### src/rtl/change_dispenser_if.sv
// Payout request, coin-ejector handshake and inventory access bundle.
// Ejector handshake is four-phase: eject one-hot rises, ejector raises eject_ack,
// eject falls, ejector drops eject_ack; only then may the next coin be requested.
interface change_dispenser_if #(
    parameter int AW = 16,
    parameter int CW = 8
) ();
    logic          start;
    logic [AW-1:0] amount;
    logic          eject_ack;
    logic          load_inv;
    logic [1:0]    inv_sel;
    logic [CW-1:0] inv_val;
    logic          busy;
    logic [3:0]    eject;
    logic          done;
    logic [AW-1:0] shortfall;
    logic [CW-1:0] inv_rd;
    logic [3:0]    empty;
    logic [2:0]    dbg_state;

    modport master (
        output start, amount, eject_ack, load_inv, inv_sel, inv_val,
        input  busy, eject, done, shortfall, inv_rd, empty, dbg_state
    );

    modport slave (
        input  start, amount, eject_ack, load_inv, inv_sel, inv_val,
        output busy, eject, done, shortfall, inv_rd, empty, dbg_state
    );
endinterface

### src/rtl/change_dispenser.sv
// Greedy coin payout engine: highest denomination first, limited by per-coin
// inventory, one coin per four-phase ejector handshake, unpaid rest as shortfall.
module change_dispenser #(
    parameter int AW = 16,
    parameter int CW = 8,
    parameter int D0 = 50,
    parameter int D1 = 20,
    parameter int D2 = 10,
    parameter int D3 = 5
) (
    input  logic               clk,
    input  logic               rst,
    change_dispenser_if.slave  bus
);
    typedef enum logic [2:0] {
        S_IDLE    = 3'd0,
        S_SELECT  = 3'd1,
        S_EJECT   = 3'd2,
        S_RELEASE = 3'd3,
        S_DONE    = 3'd4
    } state_t;

    localparam logic [AW-1:0] DEN [4] = '{AW'(D0), AW'(D1), AW'(D2), AW'(D3)};

    state_t        state_q, state_d;
    logic [AW-1:0] rem_q, rem_d;
    logic [AW-1:0] shortfall_q, shortfall_d;
    logic [1:0]    cur_q, cur_d;
    logic [3:0]    eject_q, eject_d;
    logic [CW-1:0] inv_q [4];
    logic [CW-1:0] inv_d [4];

    logic          sel_found;
    logic [1:0]    sel_idx;

    // Scan from the smallest coin upward so the highest usable denomination wins.
    always_comb begin
        sel_found = 1'b0;
        sel_idx   = 2'd0;
        for (int i = 3; i >= 0; i--) begin
            if (rem_q >= DEN[i] && inv_q[i] != '0) begin
                sel_found = 1'b1;
                sel_idx   = 2'(i);
            end
        end
    end

    always_comb begin
        state_d     = state_q;
        rem_d       = rem_q;
        shortfall_d = shortfall_q;
        cur_d       = cur_q;
        eject_d     = '0;
        inv_d       = inv_q;
        case (state_q)
            S_IDLE: begin
                if (bus.load_inv) inv_d[bus.inv_sel] = bus.inv_val;
                if (bus.start) begin
                    rem_d       = bus.amount;
                    shortfall_d = '0;
                    state_d     = S_SELECT;
                end
            end
            S_SELECT: begin
                if (sel_found) begin
                    cur_d   = sel_idx;
                    eject_d = 4'b0001 << sel_idx;
                    state_d = S_EJECT;
                end else begin
                    shortfall_d = rem_q;
                    state_d     = S_DONE;
                end
            end
            S_EJECT: begin
                eject_d = eject_q;
                if (bus.eject_ack) begin
                    rem_d        = rem_q - DEN[cur_q];
                    inv_d[cur_q] = inv_q[cur_q] - CW'(1);
                    eject_d      = '0;
                    state_d      = S_RELEASE;
                end
            end
            S_RELEASE: begin
                if (!bus.eject_ack) state_d = S_SELECT;
            end
            S_DONE:  state_d = S_IDLE;
            default: state_d = S_IDLE;
        endcase
    end

    always_ff @(posedge clk or negedge rst) begin
        if (!rst) begin
            state_q     <= S_IDLE;
            rem_q       <= '0;
            shortfall_q <= '0;
            cur_q       <= 2'd0;
            eject_q     <= '0;
            for (int i = 0; i < 4; i++) inv_q[i] <= '0;
        end else begin
            state_q     <= state_d;
            rem_q       <= rem_d;
            shortfall_q <= shortfall_d;
            cur_q       <= cur_d;
            eject_q     <= eject_d;
            for (int i = 0; i < 4; i++) inv_q[i] <= inv_d[i];
        end
    end

    always_comb begin
        for (int i = 0; i < 4; i++) bus.empty[i] = (inv_q[i] == '0);
    end

    assign bus.busy      = (state_q != S_IDLE);
    assign bus.done      = (state_q == S_DONE);
    assign bus.eject     = eject_q;
    assign bus.shortfall = shortfall_q;
    assign bus.inv_rd    = inv_q[bus.inv_sel];
    assign bus.dbg_state = state_q;
endmodule

### src/flat_wrapper.sv
// flat-port wrapper written by rule: the top's interface ports become plain ports
module change_dispenser_flat 
#(
    parameter int AW = 16,
    parameter int CW = 8,
    parameter int D0 = 50,
    parameter int D1 = 20,
    parameter int D2 = 10,
    parameter int D3 = 5
)
  (clk, rst, bus_start, bus_amount, bus_eject_ack, bus_load_inv, bus_inv_sel, bus_inv_val, bus_busy, bus_eject, bus_done, bus_shortfall, bus_inv_rd, bus_empty, bus_dbg_state);
  change_dispenser_if #(.AW(AW), .CW(CW)) bus_i ();
  input  logic clk;
  input  logic rst;
  input wire logic [$bits(bus_i.start)-1:0] bus_start;
  input wire logic [$bits(bus_i.amount)-1:0] bus_amount;
  input wire logic [$bits(bus_i.eject_ack)-1:0] bus_eject_ack;
  input wire logic [$bits(bus_i.load_inv)-1:0] bus_load_inv;
  input wire logic [$bits(bus_i.inv_sel)-1:0] bus_inv_sel;
  input wire logic [$bits(bus_i.inv_val)-1:0] bus_inv_val;
  output wire logic [$bits(bus_i.busy)-1:0] bus_busy;
  output wire logic [$bits(bus_i.eject)-1:0] bus_eject;
  output wire logic [$bits(bus_i.done)-1:0] bus_done;
  output wire logic [$bits(bus_i.shortfall)-1:0] bus_shortfall;
  output wire logic [$bits(bus_i.inv_rd)-1:0] bus_inv_rd;
  output wire logic [$bits(bus_i.empty)-1:0] bus_empty;
  output wire logic [$bits(bus_i.dbg_state)-1:0] bus_dbg_state;
  assign bus_i.start = bus_start;
  assign bus_i.amount = bus_amount;
  assign bus_i.eject_ack = bus_eject_ack;
  assign bus_i.load_inv = bus_load_inv;
  assign bus_i.inv_sel = bus_inv_sel;
  assign bus_i.inv_val = bus_inv_val;
  assign bus_busy = bus_i.busy;
  assign bus_eject = bus_i.eject;
  assign bus_done = bus_i.done;
  assign bus_shortfall = bus_i.shortfall;
  assign bus_inv_rd = bus_i.inv_rd;
  assign bus_empty = bus_i.empty;
  assign bus_dbg_state = bus_i.dbg_state;
  change_dispenser #(.AW(AW), .CW(CW), .D0(D0), .D1(D1), .D2(D2), .D3(D3)) u_core (.clk(clk), .rst(rst), .bus(bus_i));
endmodule
### config.mk
export PLATFORM = asap7
export DESIGN_NAME = change_dispenser_flat
export DESIGN_NICKNAME = d
export VERILOG_FILES = /design/src/rtl/change_dispenser_if.sv /design/src/rtl/change_dispenser.sv /design/src/flat_wrapper.sv
export SDC_FILE = /design/constraint.sdc
export NUM_CORES = 1
export LEC_CHECK = 0
export ABC_AREA = 1
export BUFFER_PORTS_ARGS = -buffer_cell BUFx2_ASAP7_75t_R
export CORE_AREA = 0.8 0.8 16.2 13.4
export CORNER = TC
export CTS_BUF_LIST = BUFx2_ASAP7_75t_R
export CTS_CLUSTER_DIAMETER = 10
export DETAILED_ROUTE_END_ITERATION = 7
export DIE_AREA = 0 0 17 14.2
export PLACE_DENSITY = 0.69
export SETUP_SLACK_MARGIN = 20.0
export SLEW_MARGIN = 5
export SYNTH_ARGS = -nofsm -noshare
export SYNTH_HDL_FRONTEND = slang
export SYNTH_SLANG_ARGS = --single-unit
### constraint.sdc
# times in ps, capacitances in fF
create_clock -name clk -period 390 [get_ports clk]
set_input_delay 19.5 -clock clk [delete_from_list [all_inputs] [get_ports clk]]
set_output_delay 19.5 -clock clk [all_outputs]
set_load 5 [all_outputs]
==> summary.txt, run 1 <==
Final Cycle Share - 0.922
Worst Skew - 7.08 ps
die height - 14.2 um
Max H-tree Level - 3
VDD IR max - 3960 uV
actual slew at the worst max-slew pin - 219 ps
commonest non-fill, non-tap cell in the layout - BUFx2
Finished Layout Cells - 950
IO Pins - 68
RePlAce Congestion - 0.612
placed insts - 870
unique cell type count in the Yosys netlist - 36
commonest non-fill, non-tap cells in the layout - BUFx2, INVx1, DFFASRHQNx1, TIEHIx1, OAI21x1
clock root buffer master - BUFx2
largest net degree at the start of global routing - 47
WL per Instance - 2.05 um
WP data arrival - 410 ps
Yosys warnings - 1
layout cell share with drive strength beyond 1 - 0.301
status - completed
Layout area overhead - 19.8%
TritonRoute pass-1 iters - 4
Crit Path Class - reg2reg
antenna diode instance count - 0
Worst setup EP type - register
vias per std cell - 6.97
Avg Synthesized Cell Area - 0.128 um^2
Fin. Hold Viols - 0
RSZ-0062 raised after global routing - no
total number of vias - 6622
Mapped Area - 82.3 um^2
fmax - 2780 MHz
Die Area - 241 um^2
row count - 46
GR Overflow Total - 0
combined area of the multi-input logic cells - 47.3 um^2
register area - 27.7 um^2
CTS buffer count - 9
Synth Instances - 644
vias in the first global route - 5886
setup TNS - 0 ps
Max clock buf depth - 2
Hold Path Class - in2async
Synth Register Bits - 73
type of origin of the critical path - register
Max-Cap Viols - 0
final setup fails - 0
Fillers - 1095
clk sink count - 73
Seq/Total Area, Yosys - 0.336
WL final - 1950 um
CTS tree - done
fin crit period - 360 ps
leading area contributor after synthesis - DFFASRHQNx1
Initial Util - 0.431
DR iter-0 viols - 109
Power Density - 14200 mW/mm^2
DRT antenna net count - 0
CP Max Fanout - 9
Critical Path RT - 440 ps
port buffer count - 67
P_leak - 71.0 nW
fraction of synthesized cell area taken by the top area cell type - 0.336
Max Slew Vio Count - 0
Clock Latency Late Sink - 68 ps
gr usage total - 0.101
Synth area leaders - DFFASRHQNx1, OAI21x1, NAND2x1, INVx1, AOI21x1
Slew headroom - 0.317
overall power - 1.40 mW
detailed-placement wirelength estimate - 1460 um
clk slew on worst S/H paths - 38 ps
first-pass GRT wire length - 3040 um
Nets - 885
DRC errors left - 0
Core Box Area - 191 um^2
Die Width - 17 um
==> synth_stat cells (all sizes together) <==
master	count
OR4	4
AND3	9
TIEHI	1
NOR3	3
DFFASRHQN	73
XOR2	11
AOI22	17
AO32	6
AO22	11
NAND2	63
OR3	16
INV	116
AOI21	37
XNOR2	1
OAI21	63
NAND3	20
NOR2	53
AO21	30
AND4	10
OA21	25
OAI22	6
AND2	33
AO221	8
FA	1
BUF	24
OA211	3
==> what timing repair did <==
item,in CTS,in global routing
resized for setup,2,0
hold endpoints to repair,97,4
setup buffers,5,5
hold buffers,50,4
setup endpoints to repair,16,20
pin swaps,0,2
==> final timing paths <==
| path | end | cells after the start | slack [ps] | start |
|---|---|---|---|---|
| max | u_core.inv_q[5] | 11 | 30 | u_core.cur_q[0] |
| min | u_core.inv_q[13] | 2 | 5 | rst |
| max reg2reg | u_core.inv_q[5] | 11 | 30 | u_core.cur_q[0] |
| min reg2reg | u_core.bus.shortfall[3] | 1 | 54 | u_core.bus.shortfall[3] |
| max in group asynchronous | u_core.rem_q[11] | 3 | 276 | rst |
| min in group clk | u_core.inv_q[29] | 4 | 7 | bus_inv_val[5] |
==> worst max-delay path, stage by stage (launching register included) <==
cell	delay, ps
DFFASRHQNx1	75
BUFx3	32
BUFx4f	29
NAND2x1	22
BUFx3	28
OAI22x1	14
NOR2x1	23
NAND2x1	17
NOR3x1	27
BUFx3	28
OA21x2	22
OA21x2	21
==> routing by layer <==
layer	vias to the layer above	part of all wire	wire length [um]	global-route usage
M1	2483	-	-	-
M2	3624	0.42	817	0.266
M3	456	0.45	881	0.185
M4	59	0.10	201	0.0252
M5	0	0.023	44	0.0180
M6	0	0	0	0
M7	-	0	0	0
==> cells by family after synthesis <==
logic type / count (synthesis) / synth area share
AND/OR/NAND/NOR: 211 / 0.259
AO/OA/AOI/OAI: 206 / 0.290
buffers and inverters: 140 / 0.0886
flip-flops: 73 / 0.336
XOR/XNOR: 12 / 0.0234
adder cells (fa/ha/maj): 1 / 0.00248
other: 1 / 0.000531
==> through the flow <==
step | utilization | area (um^2) | setup slack (ps) | hold WS, ps
final | 0.516 | 98.6 | 30.2 | 4.51
after global placement | 0.485 | 92.6 | 15.8 | 46.9
after detailed placement | 0.485 | 92.6 | 13.5 | 47.0
after CTS | 0.512 | 97.8 | 24.5 | 0.425
after floorplan | - | 85.5 | 24.7 | -1.66
after global routing | 0.516 | 98.6 | 20.4 | 1.41
==> final cells by class <==
cell class                      instances  area share
Clock buffer                           11     0.00813
Clock inverter                          5     0.00310
Inverter                              116      0.0525
Multi-Input combinational cell        430       0.480
Sequential cell                        73       0.281
Tap cell                               92      0.0272
Tie cell                               73      0.0324
Timing Repair Buffer                  150       0.117
==> sequential cells by signal (all words and copies together), names as in the netlist <==
name,cells
u_core.bus.eject,4
u_core.inv_q,32
u_core.bus.dbg_state,3
u_core.bus.shortfall,16
u_core.rem_q,16
u_core.cur_q,2
==> where the power goes <==
part	total (mW)	leakage, nW	switching (mW)	internal [mW]
registers	0.423	12.3	0.111	0.312
logic	0.869	57.7	0.512	0.357
clock network	0.112	1.03	0.0800	0.0317
total	1.40	71.0	0.703	0.701
Note: power is estimated with default switching activity, not from simulation.
==> run 2, diff against run 1 <==
--- a/config.mk
+++ b/config.mk
@@ -7,13 +7,15 @@
 export LEC_CHECK = 0
 export ABC_AREA = 1
 export BUFFER_PORTS_ARGS = -buffer_cell BUFx2_ASAP7_75t_R
-export CORE_AREA = 0.8 0.8 16.2 13.4
+export CELL_PAD_IN_SITES_DETAIL_PLACEMENT = 1
+export CELL_PAD_IN_SITES_GLOBAL_PLACEMENT = 2
+export CORE_AREA = 0.8 0.8 17 14
 export CORNER = TC
 export CTS_BUF_LIST = BUFx2_ASAP7_75t_R
 export CTS_CLUSTER_DIAMETER = 10
 export DETAILED_ROUTE_END_ITERATION = 7
-export DIE_AREA = 0 0 17 14.2
-export PLACE_DENSITY = 0.69
+export DIE_AREA = 0 0 17.8 14.8
+export PLACE_DENSITY = 0.88
 export SETUP_SLACK_MARGIN = 20.0
 export SLEW_MARGIN = 5
 export SYNTH_ARGS = -nofsm -noshare
==> run 2 against run 1 <==
  * Utilization is 4.3 points lower
  * Flip-flop and latch count unchanged
  * Sequential power up 1%
  * Total power rose by 0.87%
  * Design area rose by 0.27%
  * Clock power increased by 4%
  * Setup slack better by 2.4 ps
  * Cell count is the same
  * Critical endpoint is now u_core.inv_q[23]
  * Largest cell class unchanged
==> summary.txt, run 2 (synthesis results as in run 1) <==
clk slew on worst S/H paths - 41 ps (was 38 ps)
Initial Util - 0.393 (was 0.431)
status - completed (unchanged)
layout cell share with drive strength beyond 1 - 0.303 (was 0.301)
largest net degree at the start of global routing - 48 (was 47)
worst setup path endpoint - u_core.inv_q[23] (was u_core.inv_q[5])
GR Overflow Total - 0 (unchanged)
Final Cycle Share - 0.916 (was 0.922)
RR Endpoint - u_core.inv_q[23] (was u_core.inv_q[5])
Hold Path Class - in2reg (was in2async)
Clk pwr share - 0.082 (was 0.080)
Max Slew Vio Count - 0 (unchanged)
fmax - 2800 MHz (was 2780 MHz)
WL M2 - 875 um (was 817 um)
type of origin of the critical path - register (unchanged)
commonest non-fill, non-tap cell in the layout - BUFx2 (unchanged)
RSZ-0062 raised after global routing - no (unchanged)
reg2reg start - u_core.cur_q[0] (unchanged)
Worst setup EP type - register (unchanged)
IO Pins - 68 (unchanged)
number of flip-flops in the largest register - 32 (unchanged)
worst hold path stage count - 5
final setup fails - 0 (unchanged)
Max H-tree Level - 3 (unchanged)
M4 wire length - 177 um (was 201 um)
cell-internal power - 0.696 mW (was 0.701 mW)
largest reg by FF count - u_core.inv_q (unchanged)
post-route setup slack - 32.7 ps (was 30.2 ps)
DRC errors left - 0 (unchanged)
TritonRoute pass-1 iters - 4 (unchanged)
CTS buffer count - 9 (unchanged)
VDD IR max - 5300 uV (was 3960 uV)
CP startpoint - u_core.cur_q[0] (unchanged)
Slew headroom - 0.585 (was 0.317)
DR iter-0 viols - 146 (was 109)
CTS tree - done (unchanged)
Sw Pwr - 0.720 mW (was 0.703 mW)
Max clock buf depth - 2 (unchanged)
setup TNS - 0 ps (unchanged)
RePlAce Congestion - 0.592 (was 0.612)
Crit Path Class - reg2reg (unchanged)
Worst R2R Setup Slack - 33 ps (was 30 ps)
P_leak - 71.0 nW (about the same)
total number of vias - 6756 (was 6622)
gr usage total - 0.0995 (was 0.101)
WL final - 2120 um (was 1950 um)
Reg power frac - 0.302 (was 0.301)
Logic pwr share - 0.616 (was 0.619)
Die Area - 263 um^2 (was 241 um^2)
fin crit period - 357 ps (was 360 ps)
commonest non-fill, non-tap cells in the layout - BUFx2, INVx1, DFFASRHQNx1, TIEHIx1, OAI21x1 (unchanged)
Core Util, Final - 0.473 (was 0.516)
clock root buffer master - BUFx2 (unchanged)
dpl ws - 11.7 ps (was 13.5 ps)
Fin. Hold Viols - 0 (unchanged)
row count - 48 (was 46)
Layout area overhead - 20.2% (was 19.8%)
die height - 14.8 um (was 14.2 um)
Die Width - 17.8 um (was 17 um)
port buffer count - 67 (unchanged)
antenna diode instance count - 0 (unchanged)
WL per Instance - 2.23 um (was 2.05 um)
vias per std cell - 7.11 (was 6.97)
Power Density - 14300 mW/mm^2 (was 14200 mW/mm^2)
Worst Skew - 8.08 ps (was 7.08 ps)
actual slew at the worst max-slew pin - 133 ps (was 219 ps)
Critical Path RT - 440 ps (about the same)
Max-Cap Viols - 0 (unchanged)
Switching Fraction - 0.508 (was 0.501)
detailed-placement wirelength estimate - 1640 um (was 1460 um)
M3 wire len - 1010 um (was 881 um)
Nets - 881 (was 885)
vias in the first global route - 6483 (was 5886)
clk sink count - 73 (unchanged)
R2R depth - 10 (was 11)
WP data arrival - 408 ps (was 410 ps)
CP Max Fanout - 11 (was 9)
DRT antenna net count - 0 (unchanged)
Clock Latency Late Sink - 70 ps (was 68 ps)
Core Box Area - 209 um^2 (was 191 um^2)
first-pass GRT wire length - 3330 um (was 3040 um)
==> run 2: changes by cell type in the layout (fill, tap and decap cells not counted), sizes merged <==
cell	delta
BUF	-5
INV	+1
==> run 2: through the flow <==
step / instance area [um^2] / power (mW) / instances / hold WS [ps]
2_1_floorplan: 85.5 / 1.15 / 716 / -1.66
3_3_place_gp: 92.8 / 1.26 / 873 / 44.0
6_report: 98.9 / 1.42 / 950 / 4.64
5_1_grt: 98.9 / 1.47 / 950 / 1.17
3_5_place_dp: 92.8 / 1.28 / 873 / 42.7
4_1_cts: 98.1 / 1.41 / 944 / 0.241
==> run 2: worst min path at each step <==
stage                       start                       to  slack (ps)
floorplan                     rst  u_core.bus.dbg_state[0]          -2
global placement              rst         u_core.inv_q[21]          44
detailed placement            rst         u_core.inv_q[21]          43
CTS                 bus_amount[2]          u_core.rem_q[2]         0.2
global route        bus_amount[8]          u_core.rem_q[8]           1
finish              bus_amount[8]          u_core.rem_q[8]           5
==> run 2: critical path, cell delays in order (launching register included) <==
cell and delay (ps):
DFFASRHQNx1 75, BUFx3 29, INVx3 25, NAND2x1 34, OAI22x1 21, NOR2x1 26, NAND2x1 30, NOR3x2 31
AOI21x1 35, OAI21x1 16, AOI21x1 14
==> run 2: final cells by class <==
type / count / area [um^2]
fillers: 1450 / 110
multi-input cells: 430 / 47.7
flip-flops and latches: 73 / 27.7
repair buffers: 146 / 11.2
inverters: 116 / 5.19
tie cells: 73 / 3.19
well taps: 96 / 2.80
clock buffers: 10 / 0.729
clock inverters: 6 / 0.437
==> run 2: metal layers <==
metal	GRT usage	share of wire
M3	0.198	0.48
M2	0.244	0.41
M7	0	0
M5	0.0209	0.026
M6	0	0
M4	0.0192	0.083
==> run 2: power groups by stage <==
| stage | clock network [mW] | registers [mW] | logic [mW] |
|---|---|---|---|
| 3_5_place_dp | 0 | 0.435 | 0.842 |
| 6_report | 0.116 | 0.428 | 0.872 |
| 3_3_place_gp | 0 | 0.434 | 0.831 |
| 4_1_cts | 0.117 | 0.427 | 0.862 |
| 5_1_grt | 0.124 | 0.434 | 0.914 |
| 2_1_floorplan | 0 | 0.408 | 0.741 |
==> run 2: repair_timing <==
| action | 4_1_cts | 5_1_grt |
|---|---|---|
| setup endpoints to repair | 17 | 23 |
| hold buffers | 52 | 4 |
| pin swaps | 2 | 1 |
| resized for setup | 2 | 5 |
| endpoints found under the hold margin | 78 | 6 |
| setup buffers | 3 | 2 |
==> run 3, diff against run 2 <==
--- a/config.mk
+++ b/config.mk
@@ -6,16 +6,17 @@
 export NUM_CORES = 1
 export LEC_CHECK = 0
 export ABC_AREA = 1
+export ABC_CLOCK_PERIOD_IN_PS = 390
 export BUFFER_PORTS_ARGS = -buffer_cell BUFx2_ASAP7_75t_R
 export CELL_PAD_IN_SITES_DETAIL_PLACEMENT = 1
 export CELL_PAD_IN_SITES_GLOBAL_PLACEMENT = 2
-export CORE_AREA = 0.8 0.8 17 14
+export CORE_AREA = 0.8 0.8 17.2 14.1
 export CORNER = TC
-export CTS_BUF_LIST = BUFx2_ASAP7_75t_R
 export CTS_CLUSTER_DIAMETER = 10
 export DETAILED_ROUTE_END_ITERATION = 7
-export DIE_AREA = 0 0 17.8 14.8
-export PLACE_DENSITY = 0.88
+export DIE_AREA = 0 0 18 14.9
+export PLACE_DENSITY = 0.86
+export RECOVER_POWER = 100
 export SETUP_SLACK_MARGIN = 20.0
 export SLEW_MARGIN = 5
 export SYNTH_ARGS = -nofsm -noshare
==> run 3 against run 2 <==
  * The flow now finishes with violations (max-slew violations)
  * Sequential power barely moved
  * Utilization fell by 2.3 points
  * Critical path depth fell by 1
  * Worst hold slack got worse by 2.4 ps
  * Non-clock buffer count fell by 25
  * Combinational power fell by 1%
  * Critical path type unchanged
  * Largest cell class unchanged
==> summary.txt, run 3 (synthesis results as in run 1) <==
status - complete, but fails checks (was completed)
failing checks - max-slew violations
die height - 14.9 um (was 14.8 um)
VDD IR max - 4840 uV (was 5300 uV)
detailed-placement wirelength estimate - 1640 um (about the same)
clock root buffer master - BUFx4 (was BUFx2)
WL M2 - 883 um (was 875 um)
fin crit period - 363 ps (was 357 ps)
WL per Instance - 2.30 um (was 2.23 um)
commonest non-fill, non-tap cell in the layout - INVx1 (was BUFx2)
layout cell share with drive strength beyond 1 - 0.275 (was 0.303)
CP Max Fanout - 16 (was 11)
P_leak - 69.5 nW (was 71.0 nW)
DRT antenna net count - 0 (unchanged)
port buffer count - 67 (unchanged)
total number of vias - 6539 (was 6756)
Slew headroom - -0.159 (was 0.585)
vias per std cell - 7.06 (was 7.11)
fmax - 2750 MHz (was 2800 MHz)
final setup fails - 0 (unchanged)
Critical Path RT - 437 ps (was 440 ps)
DR iter-0 viols - 123 (was 146)
Worst setup EP type - register (unchanged)
setup TNS - 0 ps (unchanged)
IO Pins - 68 (unchanged)
Power Density - 14900 mW/mm^2 (was 14300 mW/mm^2)
Max H-tree Level - 3 (unchanged)
Hold Path Class - in2reg (unchanged)
Layout area overhead - 18.2% (was 20.2%)
Max Slew Vio Count - 74 (was 0)
gr usage total - 0.0978 (was 0.0995)
CP max stage cell - DFFASRHQNx1 (unchanged)
type of origin of the critical path - register (unchanged)
vias in the first global route - 6299 (was 6483)
Finished Layout Cells - 926 (was 950)
WP data arrival - 411 ps (was 408 ps)
Clock Latency Late Sink - 65 ps (was 70 ps)
commonest non-fill, non-tap cells in the layout - INVx1, BUFx2, DFFASRHQNx1, TIEHIx1, OAI21x1 (was BUFx2, INVx1, DFFASRHQNx1, TIEHIx1, OAI21x1)
Worst path most repeated cell - AND2x2
Nets - 856 (was 881)
Core Box Area - 216 um^2 (was 209 um^2)
largest reg by FF count - u_core.inv_q (unchanged)
antenna diode instance count - 0 (unchanged)
actual slew at the worst max-slew pin - 371 ps (was 133 ps)
M4 wire length - 182 um (was 177 um)
largest net degree at the start of global routing - 74 (was 48)
number of flip-flops in the largest register - 32 (unchanged)
DRC errors left - 0 (unchanged)
CTS buffer count - 9 (unchanged)
Fin. Hold Viols - 0 (unchanged)
placed insts - 877 (was 873)
combined area of the multi-input logic cells - 47.5 um^2 (was 47.7 um^2)
register area - 27.7 um^2 (unchanged)
row count - 49 (was 48)
Max-Cap Viols - 0 (unchanged)
M3 wire len - 1010 um (about the same)
RSZ-0062 raised after global routing - yes (was no)
clk slew on worst S/H paths - 25 ps (was 41 ps)
Crit Path Class - reg2reg (unchanged)
crit-path max cell delay - 77 ps (was 75 ps)
dpl ws - 21.6 ps (was 11.7 ps)
overall power - 1.45 mW (was 1.42 mW)
CTS tree - done (unchanged)
Die Width - 18 um (was 17.8 um)
crit-path cells - NAND2x1 -> NOR2x1 -> INVx2 -> AND2x2 -> INVx1 -> AO21x1 -> BUFx3 -> AND2x2 -> AOI21x1 (was BUFx3 -> INVx3 -> NAND2x1 -> OAI22x1 -> NOR2x1 -> NAND2x1 -> NOR3x2 -> AOI21x1 -> OAI21x1 -> AOI21x1)
Initial Util - 0.380 (was 0.393)
Min Hold Slack - 2.29 ps (was 4.64 ps)
Final Cycle Share - 0.932 (was 0.916)
TritonRoute pass-1 iters - 4 (unchanged)
GR Overflow Total - 0 (unchanged)
Fillers - 1473 (was 1450)
post-route setup slack - 26.6 ps (was 32.7 ps)
Worst Skew - 4.79 ps (was 8.08 ps)
WL final - 2130 um (was 2120 um)
Max clock buf depth - 2 (unchanged)
RePlAce Congestion - 0.580 (was 0.592)
Die Area - 268 um^2 (was 263 um^2)
first-pass GRT wire length - 3330 um (about the same)
clk sink count - 73 (unchanged)
run 3: final timing paths:
kind / depth (start not counted) / to / start / slack (ps)
min reg2reg: 1 / u_core.bus.shortfall[2] / u_core.bus.shortfall[2] / 56
max in group asynchronous: 2 / u_core.rem_q[11] / rst / 273
max: 9 / u_core.inv_q[6] / u_core.bus.dbg_state[0] / 27
min in group asynchronous: 2 / u_core.inv_q[29] / rst / 34
max reg2reg: 9 / u_core.inv_q[6] / u_core.bus.dbg_state[0] / 27
min: 4 / u_core.inv_q[26] / bus_inv_val[2] / 2
run 3: area by class of cell:
cell class                 instances  area share
clock buffer                      14      0.0172
clock inverter                     1    0.000749
inverter                         116      0.0532
multi-input combinational        430       0.488
sequential                        73       0.284
tap                               98      0.0294
tie                               73      0.0328
timing repair buffer             121      0.0944
run 3: per-stage QoR:
| step | area [um^2] | util |
|---|---|---|
| after floorplan | 85.5 | - |
| after global placement | 92.8 | 0.429 |
| after detailed placement | 92.8 | 0.429 |
| after CTS | 96.8 | 0.447 |
| after global routing | 97.3 | 0.449 |
| final | 97.3 | 0.449 |
run 3: what timing repair did:
item / CTS / global route
hold buffers: 31 / 0
pin swaps: 0 / 1
setup endpoints to repair: 2 / 30
resized for setup: 1 / 5
endpoints found under the hold margin: 46 / 0
setup buffers: 0 / 3
cloned: 0 / 0
run 3: report_power, final:
| part | leakage (nW) | switching, mW | internal [mW] |
|---|---|---|---|
| Sequential | 12.3 | 0.117 | 0.313 |
| Clock | 2.21 | 0.0800 | 0.0796 |
| Combinational | 55.0 | 0.515 | 0.344 |
| Total | 69.5 | 0.712 | 0.736 |
run 3: metal layers:
layer,track usage,share of wire,vias to the layer above
M1,-,-,2425
M2,0.244,0.41,3674
M3,0.187,0.47,381
M4,0.0241,0.085,59
M5,0.0230,0.025,0
M6,0,0,0
M7,0,0,-
run 3: critical path: cells and delay by family, from the launching register on:
| kind | cells | cell delay [ps] |
|---|---|---|
| compound gates | 2 | 34 |
| buf+inv | 3 | 80 |
| flops | 1 | 77 |
| simple gates | 4 | 147 |
